$ cat src/rtl/loader_pkg.sv
// Shared types and constants for the program loader and its word assembler.
package loader_pkg;

   localparam int unsigned ADDR_W_DEFAULT    = 11;
   localparam logic [7:0]  SYNC_BYTE_DEFAULT = 8'hA5;

   // Frame fields: sync, addr lo/hi, count lo/hi, 4*count data bytes, optional checksum.
   localparam int unsigned CNT_W      = 16;
   localparam int unsigned WORD_BYTES = 4;
   localparam int unsigned BYTE_IDX_W = 2;

   typedef enum logic [2:0] {
      StSync,
      StAddrLo,
      StAddrHi,
      StCntLo,
      StCntHi,
      StData,
      StWrite,
      StCheck
   } loader_state_t;

endpackage

$ cat src/rtl/loader_word_assembler.sv
// Packs little-endian data bytes into 32-bit words; keeps the running XOR of all data
// bytes when LOADER_CHECKSUM_EN is defined.
module loader_word_assembler
   import loader_pkg::*;
(
   input  logic        clk,
   input  logic        rst,
   input  logic        clear,
   input  logic        byte_valid,
   input  logic [7:0]  byte_in,
   output logic [31:0] word,
`ifdef LOADER_CHECKSUM_EN
   output logic [7:0]  chk,
`endif
   output logic        word_ready
);

   logic [BYTE_IDX_W-1:0] idx_q;

   assign word_ready = byte_valid && (idx_q == BYTE_IDX_W'(WORD_BYTES - 1));

   // Shifting in from the top leaves the first byte of a word in bits [7:0].
   always_ff @(posedge clk or posedge rst) begin
      if (rst) begin
         idx_q <= '0;
         word  <= '0;
      end else if (clear) begin
         idx_q <= '0;
      end else if (byte_valid) begin
         idx_q <= idx_q + BYTE_IDX_W'(1);
         word  <= {byte_in, word[31:8]};
      end
   end

`ifdef LOADER_CHECKSUM_EN
   always_ff @(posedge clk or posedge rst) begin
      if (rst) begin
         chk <= '0;
      end else if (clear) begin
         chk <= '0;
      end else if (byte_valid) begin
         chk <= chk ^ byte_in;
      end
   end
`endif

endmodule

$ cat src/rtl/program_loader.sv
// Program loader: turns a framed host byte stream into instruction-memory writes and
// releases the CPU at start_pc. Define LOADER_CHECKSUM_EN to require a trailing XOR byte.
module program_loader
   import loader_pkg::*;
#(
   parameter int unsigned ADDR_W    = ADDR_W_DEFAULT,
   parameter logic [7:0]  SYNC_BYTE = SYNC_BYTE_DEFAULT
) (
   input  logic              clk,
   input  logic              rst,
   input  logic [7:0]        in_data,
   input  logic              in_valid,
   output logic              in_ready,
   output logic              mem_wren,
   output logic [ADDR_W-1:0] mem_addr,
   output logic [31:0]       mem_wdata,
   output logic [ADDR_W-1:0] start_pc,
   output logic              cpu_hold,
   output logic              done,
   output logic              error
);

   loader_state_t     state;
   logic [7:0]        addr_lo_q;
   logic [7:0]        cnt_lo_q;
   logic [CNT_W-1:0]  cnt_q;
   logic [ADDR_W-1:0] base_addr_q;
   logic              accept;
   logic              sync_acc;
   logic              data_acc;
   logic              word_ready;
   logic [ADDR_W-1:0] frame_addr;
   logic [CNT_W-1:0]  frame_cnt;
`ifdef LOADER_CHECKSUM_EN
   logic [7:0]        chk;
`endif

   assign accept     = in_valid && in_ready;
   assign sync_acc   = accept && (state == StSync) && (in_data == SYNC_BYTE);
   assign data_acc   = accept && (state == StData);
   assign frame_addr = ADDR_W'({in_data, addr_lo_q});
   assign frame_cnt  = {in_data, cnt_lo_q};

   loader_word_assembler u_asm (
      .clk        (clk),
      .rst        (rst),
      .clear      (sync_acc),
      .byte_valid (data_acc),
      .byte_in    (in_data),
      .word       (mem_wdata),
`ifdef LOADER_CHECKSUM_EN
      .chk        (chk),
`endif
      .word_ready (word_ready)
   );

   always_ff @(posedge clk or posedge rst) begin
      if (rst) begin
         state       <= StSync;
         in_ready    <= 1'b1;
         mem_wren    <= 1'b0;
         mem_addr    <= '0;
         start_pc    <= '0;
         cpu_hold    <= 1'b1;
         done        <= 1'b0;
         error       <= 1'b0;
         addr_lo_q   <= '0;
         cnt_lo_q    <= '0;
         cnt_q       <= '0;
         base_addr_q <= '0;
      end else begin
         mem_wren <= 1'b0;
         unique case (state)
            StSync: begin
               if (sync_acc) begin
                  cpu_hold <= 1'b1;
                  done     <= 1'b0;
                  error    <= 1'b0;
                  state    <= StAddrLo;
               end
            end
            StAddrLo: begin
               if (accept) begin
                  addr_lo_q <= in_data;
                  state     <= StAddrHi;
               end
            end
            StAddrHi: begin
               if (accept) begin
                  base_addr_q <= frame_addr;
                  mem_addr    <= frame_addr;
                  state       <= StCntLo;
               end
            end
            StCntLo: begin
               if (accept) begin
                  cnt_lo_q <= in_data;
                  state    <= StCntHi;
               end
            end
            StCntHi: begin
               if (accept) begin
                  cnt_q <= frame_cnt;
                  if (frame_cnt == '0) begin
`ifdef LOADER_CHECKSUM_EN
                     state <= StCheck;
`else
                     start_pc <= base_addr_q;
                     done     <= 1'b1;
                     cpu_hold <= 1'b0;
                     state    <= StSync;
`endif
                  end else begin
                     state <= StData;
                  end
               end
            end
            StData: begin
               // Stall the stream for one cycle while the completed word is written.
               if (word_ready) begin
                  in_ready <= 1'b0;
                  mem_wren <= 1'b1;
                  state    <= StWrite;
               end
            end
            StWrite: begin
               in_ready <= 1'b1;
               mem_addr <= mem_addr + ADDR_W'(1);
               cnt_q    <= cnt_q - CNT_W'(1);
               if (cnt_q == CNT_W'(1)) begin
`ifdef LOADER_CHECKSUM_EN
                  state <= StCheck;
`else
                  start_pc <= base_addr_q;
                  done     <= 1'b1;
                  cpu_hold <= 1'b0;
                  state    <= StSync;
`endif
               end else begin
                  state <= StData;
               end
            end
`ifdef LOADER_CHECKSUM_EN
            StCheck: begin
               if (accept) begin
                  if (in_data == chk) begin
                     start_pc <= base_addr_q;
                     done     <= 1'b1;
                     cpu_hold <= 1'b0;
                  end else begin
                     error <= 1'b1;
                  end
                  state <= StSync;
               end
            end
`endif
            default: state <= StSync;
         endcase
      end
   end

endmodule
$ cat config.mk
export PLATFORM = ihp-sg13g2
export DESIGN_NAME = program_loader
export DESIGN_NICKNAME = d
export VERILOG_FILES = /design/src/rtl/loader_pkg.sv /design/src/rtl/loader_word_assembler.sv /design/src/rtl/program_loader.sv
export SDC_FILE = /design/constraint.sdc
export NUM_CORES = 1
export LEC_CHECK = 0
export CAP_MARGIN = 5
export CORE_ASPECT_RATIO = 1.75
export CORE_MARGIN = 30
export CORE_UTILIZATION = 63
export CTS_BUF_LIST = sg13g2_buf_2 sg13g2_buf_4 sg13g2_buf_8
export CTS_CLUSTER_SIZE = 6
export DETAILED_ROUTE_END_ITERATION = 12
export DONT_BUFFER_PORTS = 1
export PLACE_DENSITY = 0.83
export SLEW_MARGIN = 20
export SYNTH_ARGS = -nofsm -noshare
export SYNTH_HDL_FRONTEND = slang
export SYNTH_SLANG_ARGS = --single-unit
$ cat constraint.sdc
create_clock -name clk -period 3.55 [get_ports clk]
set_input_delay 0.71 -clock clk [delete_from_list [all_inputs] [get_ports clk]]
set_output_delay 0.71 -clock clk [all_outputs]
set_load 0.05 [all_outputs]
==> flow_metrics.py, run 1 <==
metrics = {
    "run_status": {
        "outcome": "finished with violations",
        "violations": "max-fanout violations",
    },
    "yosys": {
        "ys_seq_area_frac": 0.587,
        "ys_top_cells_by_count": "dfrbpq_1 (106), mux2_1 (69), o21ai_1 (33), a21oi_1 (28), inv_1 (25)",
        "syn_area_um2": 8840,
        "ys_warn_count": 1,
        "yosysUniqueCellTypes": 36,
        "synth_nets": 445,
        "synth.ff_latch_count": 106,
        "avgSynthCellArea_um2": 20.4,
        "synth.most_common_cell": "dfrbpq_1",
        "yosys.area.top_type": "dfrbpq_1",
        "yosysTopAreaCellShare": 0.587,
        "syn-instance-count": 434,
        "yosys-top-cells-area": "dfrbpq_1 (59%), mux2_1 (14%), o21ai_1 (3.4%)",
        "synth_ff_type": "dfrbpq_1",
    },
    "clocking": {
        "post-cts-setup-buffer-count": 0,
        "cts_sinks": 106,
        "holdBufCountCts": 0,
        "cts_tree": "built",
        "clockBufferDepth": 2,
        "cts_root_buffer": "buf_8",
        "clk_latency_ns": 0.23,
        "htreeDepth": 4,
        "numCtsBuffers": 17,
        "clkTransAtPathRegs_ns": 0.03,
        "cts-resized-gates": 0,
    },
    "setup_path": {
        "rrSetupSlack_ns": 1.86,
        "worstPathCellList": "nand3b_1, nor2_1, buf_1, buf_1, mux2_1",
        "worst_ep_required_time_ns": 3.66,
        "crit_top_cell": "buf_1",
        "cpMaxStageDelayCell": "nor2_1",
        "cp_max_fo": 8,
        "end_kind": "flop",
        "cp.arrival_ns": 1.86,
        "slowest_delay_ns": 0.31,
        "crit_type": "input port to flop",
        "start_kind": "input port",
        "path_delay_family": "buffers and inverters",
        "cp_num_buf_inv": 2,
    },
    "global_routing": {
        "grt_pass1_vias": 3251,
        "antenna_found_initial": 0,
        "grt_use_total": 0.0670,
        "grt_pass1_wl_um": 24000,
        "grt_max_degree": 17,
        "grt-ovfl-total": 0,
    },
    "sta": {
        "fmax_mhz": 573,
        "drv_fanout": 1,
        "skew_ns": 0.00511,
        "fin_crit_ns": 1.75,
        "hold_viol_final": 0,
        "finalMaxSlewViolations": 0,
        "tightest_slew_ns": 0.505,
        "period_share": 0.492,
        "fin_setup_tns_ns": 0,
        "slew_headroom": 0.799,
        "setup-violations-final": 0,
        "rsz0062_at_grt": "no",
    },
    "drt": {
        "wire_per_inst_um": 34.2,
        "via_count": 3369,
        "wl_metal3_um": 6980,
        "firstDrtPassIters": 4,
        "viasPerCell": 7.25,
        "initialDrtViolationCount": 238,
        "drc": 0,
        "wl_metal4_um": 882,
        "routedLengthmetal2_um": 8010,
        "ant_nets": 0,
        "wirelength_um": 15900,
    },
    "flow_run": {
        "cap_viol_max_count": 0,
    },
    "floorplan": {
        "initial_core_util": 0.639,
        "taps": 0,
        "die_w_um": 150,
        "die_y_um": 217,
        "rows": 41,
        "core_um2": 13800,
        "die-area_um2": 32400,
        "ios": 70,
    },
    "pwr": {
        "ir_drop_mv": 2.61,
        "powerDensity_nw_per_um2": 482,
        "p_leak_uw": 0.343,
    },
    "finish": {
        "antenna_cells": 0,
        "multi_input_area_um2": 3240,
        "seq_area_um2": 5190,
        "final_nets": 472,
        "area_delta_synth_final_pct": 5.11,
        "postLayoutCellArea_um2": 9300,
        "fillers": 617,
        "final_layout_size_suffix_gt1_frac": 0.0624,
    },
    "worst_hold_path": {
        "min_path_type": "flop to flop",
    },
    "placed_design": {
        "placedInstanceArea_um2": 8860,
        "portBuffers": 0,
        "place_hpwl_um": 12300,
        "place_congestion": 0.545,
    },
}
## final cells by class
class / count / share of cell area
flip-flops and latches: 106 / 0.559
multi-input cells: 270 / 0.348
clock buffers: 17 / 0.0431
repair buffers: 39 / 0.0305
inverters: 26 / 0.0154
clock inverters: 6 / 0.00351
tie cells: 1 / 0.000781
## sequential cells by signal (all words and copies together), names as in the netlist, 2 cells and up
| signal | count |
|---|---|
| u_asm.word | 32 |
| addr_lo_q | 8 |
| mem_addr | 11 |
| cnt_lo_q | 8 |
| cnt_q | 16 |
| u_asm.idx_q | 2 |
| start_pc | 11 |
| base_addr_q | 11 |
| state | 3 |
## through the flow
stage | power [uW] | setup slack, ns | util | hold WS, ns | cells
floorplan | 3640 | 0.810 | - | 0.277 | 434
global placement | 3840 | 1.59 | 0.640 | 0.293 | 442
detailed placement | 3880 | 1.54 | 0.640 | 0.301 | 442
CTS | 4510 | 1.79 | 0.672 | 0.313 | 465
global route | 4680 | 1.68 | 0.672 | 0.326 | 465
finish | 4480 | 1.80 | 0.672 | 0.314 | 465
## cell families (layout without fill, tap and decap cells)
family,after synthesis,in the layout,synth area share
AND/OR/NAND/NOR,108,108,0.116
flip-flops,106,106,0.587
AO/OA/AOI/OAI,89,89,0.102
multiplexers,69,69,0.142
buffers and inverters,57,88,0.0462
XOR/XNOR,4,4,0.00657
other,1,1,0.000821
## worst paths after layout
check / depth (start not counted) / startpoint / end
min: 1 / base_addr_q[1] / start_pc[1]
min reg2reg: 1 / base_addr_q[1] / start_pc[1]
max reg2reg: 6 / cnt_q[10] / start_pc[3]
max: 5 / in_valid / u_asm.word[31]
max in group asynchronous: 5 / rst / u_asm.word[6]
min in group asynchronous: 1 / rst / start_pc[6]
## layer usage
metal | share of wire | vias up | global-route usage
Metal1 | - | 1668 | -
Metal2 | 0.50 | 1577 | 0.166
Metal3 | 0.44 | 122 | 0.104
Metal4 | 0.056 | 2 | 0.00303
Metal5 | 0.0011 | - | 0
## cells in the final DEF (no fill, tap or decap), types with 3 or more instances in the layout
| cell | instances |
|---|---|
| a21o_1 | 6 |
| a21oi_1 | 28 |
| a221oi_1 | 7 |
| a22oi_1 | 14 |
| and2_1 | 5 |
| and3_2 | 3 |
| and4_1 | 3 |
| buf_1 | 39 |
| buf_8 | 17 |
| dfrbpq_1 | 106 |
| inv_1 | 31 |
| mux2_1 | 69 |
| nand2_1 | 20 |
| nand2b_1 | 7 |
| nand3_1 | 10 |
| nand4_1 | 5 |
| nor2_1 | 22 |
| nor2b_1 | 6 |
| nor3_1 | 8 |
| nor4_1 | 4 |
| nor4_2 | 3 |
| o21ai_1 | 33 |
| or2_1 | 3 |
| xnor2_1 | 3 |
## worst register-to-register path: stages, from the launching register on
cell and delay (ns):
dfrbpq_1 0.22, nor4_2 0.24, nand4_1 0.19, o21ai_1 0.24, and3_1 0.24, buf_1 0.23
mux2_1 0.21
## power breakdown
part           internal, uW  total, uW  switching [uW]
combinational           392        743             351
clock                   354        623             269
sequential             2360       3110             753
total                  3110       4480            1370
Note: power is estimated with default switching activity, not from simulation.
==> inputs of run 2 (changes only) <==
--- a/config.mk
+++ b/config.mk
@@ -8,12 +8,12 @@
 export CAP_MARGIN = 5
 export CORE_ASPECT_RATIO = 1.75
 export CORE_MARGIN = 30
-export CORE_UTILIZATION = 63
+export CORE_UTILIZATION = 57
 export CTS_BUF_LIST = sg13g2_buf_2 sg13g2_buf_4 sg13g2_buf_8
 export CTS_CLUSTER_SIZE = 6
 export DETAILED_ROUTE_END_ITERATION = 12
 export DONT_BUFFER_PORTS = 1
-export PLACE_DENSITY = 0.83
+export PLACE_DENSITY = 0.79
 export SLEW_MARGIN = 20
 export SYNTH_ARGS = -nofsm -noshare
 export SYNTH_HDL_FRONTEND = slang
==> constraint.sdc (replaced) <==
create_clock -name clk -period 1.45 [get_ports clk]
set_input_delay 0.29 -clock clk [delete_from_list [all_inputs] [get_ports clk]]
set_output_delay 0.29 -clock clk [all_outputs]
set_load 0.05 [all_outputs]
==> run 2 against run 1 <==
The run still ends with max-fanout violations unresolved. Clock skew up 0.0014 ns. Worst hold slack worse by 0.15 ns. Clock-buffer cell count unchanged. Routed wire length up 4.4%. Critical path depth up 1. Combinational power rose to 2.9 times the previous value. Largest power group unchanged. Highest routed layer is now Metal4.
==> flow_metrics.py, run 2 (synthesis results as in run 1) <==
metrics = {
    "clocking": {
        "clkTransAtPathRegs_ns": 0.03,
        "clockBufferDepth": 2,
        "cts_sinks": 106,
        "numCtsBuffers": 17,
        "cts-resized-gates": 0,
        "cts_root_buffer": "buf_8",
        "clk_latency_ns": 0.23,
        "holdBufCountCts": 0,
        "post-cts-setup-buffer-count": 0,
        "htreeDepth": 4,
        "cts_tree": "built",
    },
    "sta": {
        "period_share": 0.927,
        "fmax_mhz": 744,
        "drv_fanout": 1,
        "rsz0062_at_grt": "no",
        "setup-violations-final": 0,
        "fin_setup_tns_ns": 0,
        "slew_headroom": 0.874,
        "skew_ns": 0.00653,
        "tightest_slew_ns": 0.316,
        "hold_viol_final": 0,
        "fin_crit_ns": 1.34,
        "finalMaxSlewViolations": 0,
    },
    "finish": {
        "largest_reg_flops": 32,
        "fin_cells": 497,
        "regMostFlops": "u_asm.word",
        "antenna_cells": 0,
        "fillers": 719,
        "area_delta_synth_final_pct": 8.43,
        "seq_area_um2": 5190,
        "final_common_cell": "dfrbpq_1",
        "top_regs": "u_asm.word: 32 flops, cnt_q: 16 flops",
        "final_nets": 504,
        "final_cell_mix": "dfrbpq_1 (106), mux2_1 (69), buf_1 (60)",
        "final_layout_size_suffix_gt1_frac": 0.0825,
        "multi_input_area_um2": 3240,
    },
    "floorplan": {
        "rows": 43,
        "initial_core_util": 0.581,
        "taps": 0,
        "die-area_um2": 34700,
        "die_y_um": 225,
        "die_w_um": 154,
        "core_um2": 15200,
        "ios": 70,
    },
    "setup_path": {
        "cp_max_fo": 8,
        "start_kind": "flop",
        "worst_ep_required_time_ns": 1.56,
        "crit_type": "flop to flop",
        "end_kind": "flop",
        "cp.arrival_ns": 1.45,
    },
    "global_routing": {
        "grt_use_total": 0.0652,
        "antenna_found_initial": 0,
        "grt_pass1_wl_um": 25000,
        "grt_max_degree": 17,
        "grt-ovfl-total": 0,
        "grt_pass1_vias": 3353,
    },
    "drt": {
        "initialDrtViolationCount": 209,
        "ant_nets": 0,
        "viasPerCell": 7.06,
        "drc": 0,
        "firstDrtPassIters": 5,
        "via_count": 3510,
        "wirelength_um": 16600,
        "wire_per_inst_um": 33.4,
    },
    "pwr": {
        "p_leak_uw": 0.414,
        "pwr-share-comb": 0.197,
        "switching_share": 0.310,
        "p_sw_uw": 3450,
        "p_int_uw": 7680,
        "powerDensity_nw_per_um2": 1160,
        "power.share.sequential": 0.666,
        "ir_drop_mv": 20.8,
        "power_frac_clock": 0.137,
    },
    "placed_design": {
        "place_congestion": 0.526,
        "dp_cells": 474,
        "place_hpwl_um": 13500,
        "portBuffers": 0,
    },
    "run_status": {
        "outcome": "finished with violations",
        "violations": "max-fanout violations",
    },
    "flow_run": {
        "cap_viol_max_count": 0,
    },
    "worst_hold_path": {
        "min_path_type": "input port to flop",
    },
}
## run 2: cell count changes in the layout (fill, tap and decap cells not counted), sizes merged
cell / before / now
buf: 56 / 88
## run 2: critical path, stage by stage, from the launching register on
cell      delay (ns)
dfrbpq_1        0.20
nor4_1          0.17
nand4_1         0.21
nand4_1         0.14
and3_1          0.22
buf_8           0.12
mux2_1          0.16
## run 2: power by group through the flow
stage	combinational, uW	clock (uW)	sequential, uW
after floorplan	1580	0	7300
after global placement	2100	0	7440
after detailed placement	2190	0	7500
after CTS	2200	1550	7460
after global routing	2390	1660	7570
final	2190	1530	7410
## run 2: path summary, 6_finish.rpt
path,cells after the start,end,slack (ns),from
setup / recovery,6,start_pc[5],0.11,cnt_lo_q[2]
hold / removal,2,cnt_lo_q[1],0.16,in_data[1]
setup reg to reg,6,start_pc[5],0.11,cnt_lo_q[2]
hold reg to reg,2,cnt_q[9],0.32,cnt_q[9]
max in group asynchronous,3,start_pc[7],0.73,rst
min in group asynchronous,1,u_asm.word[6],0.25,rst
## run 2: metrics by stage
| stage | hold slack, ns | instance area [um2] | utilization | total power, uW | setup WS [ns] |
|---|---|---|---|---|---|
| 2_1_floorplan | 0.277 | 8850 | - | 8890 | 0.0244 |
| 3_3_place_gp | 0.293 | 9160 | 0.602 | 9550 | 0.0618 |
| 3_5_place_dp | 0.301 | 9160 | 0.602 | 9680 | 0.0150 |
| 4_1_cts | 0.156 | 9590 | 0.630 | 11200 | 0.108 |
| 5_1_grt | 0.152 | 9590 | 0.630 | 11600 | 0.0188 |
| 6_report | 0.161 | 9590 | 0.630 | 11100 | 0.105 |
## run 2: metal layers
| metal | up-vias | routed length, um | track usage | part of all wire |
|---|---|---|---|---|
| Metal5 | - | 0 | 0 | 0 |
| Metal4 | 0 | 948 | 0.00559 | 0.057 |
| Metal3 | 154 | 6530 | 0.0873 | 0.39 |
| Metal2 | 1621 | 9110 | 0.179 | 0.55 |
| Metal1 | 1735 | - | - | - |
## run 2: final cells by class
type	instances	share of cell area
tie	1	0.000757
timing repair buffer	71	0.0600
clock inverter	6	0.00341
clock buffer	17	0.0418
sequential	106	0.542
multi-input combinational	270	0.337
inverter	26	0.0151
==> inputs of run 3 (changes only) <==
--- a/config.mk
+++ b/config.mk
@@ -8,13 +8,13 @@
 export CAP_MARGIN = 5
 export CORE_ASPECT_RATIO = 1.75
 export CORE_MARGIN = 30
-export CORE_UTILIZATION = 57
+export CORE_UTILIZATION = 50
 export CTS_BUF_LIST = sg13g2_buf_2 sg13g2_buf_4 sg13g2_buf_8
 export CTS_CLUSTER_SIZE = 6
 export DETAILED_ROUTE_END_ITERATION = 12
 export DONT_BUFFER_PORTS = 1
-export PLACE_DENSITY = 0.79
-export SLEW_MARGIN = 20
+export PLACE_DENSITY = 0.71
+export SLEW_MARGIN = 25
 export SYNTH_ARGS = -nofsm -noshare
 export SYNTH_HDL_FRONTEND = slang
 export SYNTH_SLANG_ARGS = --single-unit
==> constraint.sdc (replaced) <==
create_clock -name clk -period 1.45 [get_ports clk]
set_input_delay 0.0725 -clock clk [delete_from_list [all_inputs] [get_ports clk]]
set_output_delay 0.0725 -clock clk [all_outputs]
set_load 0.05 [all_outputs]
==> run 3 against run 2 <==
The flow still finishes with violations (max-fanout violations). Core utilization decreased by 7.1 points. Sequential power is 0.5% lower. Routed wire length up 6.5%. Critical endpoint is now start_pc[4].
==> flow_metrics.py, run 3 (synthesis results as in run 1) <==
metrics = {
    "worst_hold_path": {
        "min_path_type": "input port to flop",
        "holdPathStages": 2,
        "holdCritStartpoint": "in_data[2]",
        "min_to": "cnt_q[10]",
    },
    "setup_path": {
        "start_kind": "flop",
        "r2r_start": "cnt_lo_q[6]",
        "rrSetupSlack_ns": 0.08,
        "worstPathCellList": "nor4_2, buf_2, nand4_1, nand4_1, and3_1, buf_4, mux2_1",
        "worst_ep_required_time_ns": 1.55,
        "crit_type": "flop to flop",
        "end_kind": "flop",
        "cpMaxStageDelayCell": "dfrbpq_1",
        "r2r-end": "start_pc[4]",
        "slowest_delay_ns": 0.21,
        "cp_max_fo": 7,
        "rr_worst_depth": 7,
        "cp.arrival_ns": 1.47,
        "crit_top_cell": "nand4_1",
    },
    "clocking": {
        "clkTransAtPathRegs_ns": 0.03,
        "htreeDepth": 4,
        "numCtsBuffers": 17,
        "cts_tree": "built",
        "post-cts-setup-buffer-count": 0,
        "clk_latency_ns": 0.23,
        "clockBufferDepth": 2,
        "cts_sinks": 106,
        "cts_root_buffer": "buf_8",
    },
    "floorplan": {
        "ios": 70,
        "initial_core_util": 0.509,
        "taps": 0,
        "rows": 46,
        "die_y_um": 236,
        "core_um2": 17400,
        "die-area_um2": 37900,
        "die_w_um": 161,
    },
    "drt": {
        "initialDrtViolationCount": 188,
        "drc": 0,
        "wirelength_um": 17700,
        "via_count": 3556,
        "ant_nets": 0,
        "wire_per_inst_um": 35.0,
        "firstDrtPassIters": 4,
        "viasPerCell": 7.04,
    },
    "finish": {
        "largest_reg_flops": 32,
        "antenna_cells": 0,
        "top_regs": "u_asm.word: 32 flops, cnt_q: 16 flops",
        "fillers": 883,
        "area_delta_synth_final_pct": 9.83,
        "seq_area_um2": 5190,
        "final_common_cell": "dfrbpq_1",
        "regMostFlops": "u_asm.word",
        "final_layout_size_suffix_gt1_frac": 0.0792,
        "final_nets": 512,
        "fin_cells": 505,
        "final_cell_mix": "dfrbpq_1 (106), mux2_1 (69), buf_1 (62)",
        "multi_input_area_um2": 3250,
    },
    "placed_design": {
        "dp_cells": 474,
        "portBuffers": 0,
        "place_hpwl_um": 13700,
        "place_congestion": 0.520,
    },
    "sta": {
        "drv_fanout": 1,
        "skew_ns": 0.00505,
        "slew_headroom": 0.881,
        "tightest_slew_ns": 0.298,
        "rsz0062_at_grt": "no",
        "hold_viol_final": 0,
        "fmax_mhz": 730,
        "period_share": 0.945,
        "finalMaxSlewViolations": 0,
        "setup-violations-final": 0,
        "fin_setup_tns_ns": 0,
        "fin_crit_ns": 1.37,
    },
    "global_routing": {
        "grt-ovfl-total": 0,
        "antenna_found_initial": 0,
        "grt_pass1_vias": 3503,
        "grt_use_total": 0.0645,
        "grt_max_degree": 17,
        "grt_pass1_wl_um": 26600,
    },
    "run_status": {
        "outcome": "finished with violations",
        "violations": "max-fanout violations",
    },
    "flow_run": {
        "cap_viol_max_count": 0,
    },
    "pwr": {
        "ir_drop_mv": 8.74,
        "p_leak_uw": 0.539,
        "powerDensity_nw_per_um2": 1150,
    },
}
## run 3: stage by stage
stage / cell area (um2) / setup WS (ns) / power (uW) / utilization / hold WS (ns)
2_1_floorplan: 8850 / 0.0904 / 8890 / - / 0.168
3_3_place_gp: 9140 / 0.0977 / 9510 / 0.526 / 0.177
3_5_place_dp: 9140 / 0.0833 / 9640 / 0.526 / 0.180
4_1_cts: 9700 / 0.0583 / 11200 / 0.559 / 0.00982
5_1_grt: 9710 / 0.00233 / 11700 / 0.559 / 0.00219
6_report: 9710 / 0.0797 / 11100 / 0.559 / 0.0219
## run 3: critical path: cells and delay by family (launching register included)
kind / cells / cell delay (ns)
buf+inv: 2 / 0.24
simple gates: 4 / 0.62
mux: 1 / 0.17
flops: 1 / 0.21
## run 3: worst max-delay path by stage
stage,startpoint,end,slack (ns)
after floorplan,mem_addr[0],mem_addr[10],0.09
after global placement,cnt_lo_q[6],start_pc[1],0.1
after detailed placement,cnt_lo_q[6],start_pc[8],0.08
after CTS,cnt_lo_q[6],start_pc[4],0.06
after global routing,cnt_q[0],start_pc[4],0.002
final,cnt_lo_q[6],start_pc[4],0.08
## run 3: per-layer routing
| layer | wire, um | vias to the layer above | share of wire | GRT usage |
|---|---|---|---|---|
| Metal5 | 0 | - | 0 | 0 |
| Metal4 | 827 | 0 | 0.047 | 0.00444 |
| Metal3 | 6910 | 137 | 0.39 | 0.0877 |
| Metal2 | 9940 | 1660 | 0.56 | 0.178 |
| Metal1 | - | 1759 | - | - |
## run 3: timing repair
item,CTS,global route
setup endpoints to repair,0,13
hold buffers,8,0
gates resized for setup,0,2
endpoints found under the hold margin,33,0
## run 3: final cells by class
type | instances | share of cell area
Tie cell | 1 | 0.000747
Timing Repair Buffer | 79 | 0.0708
Inverter | 26 | 0.0149
Sequential cell | 106 | 0.535
Multi-Input combinational cell | 270 | 0.334
Clock buffer | 17 | 0.0413
Clock inverter | 6 | 0.00336
## run 3: power breakdown
| part | total, uW | switching (uW) | internal (uW) |
|---|---|---|---|
| Combinational | 2230 | 1180 | 1050 |
| Clock | 1530 | 667 | 867 |
| Sequential | 7370 | 1590 | 5780 |
| Total | 11100 | 3440 | 7690 |
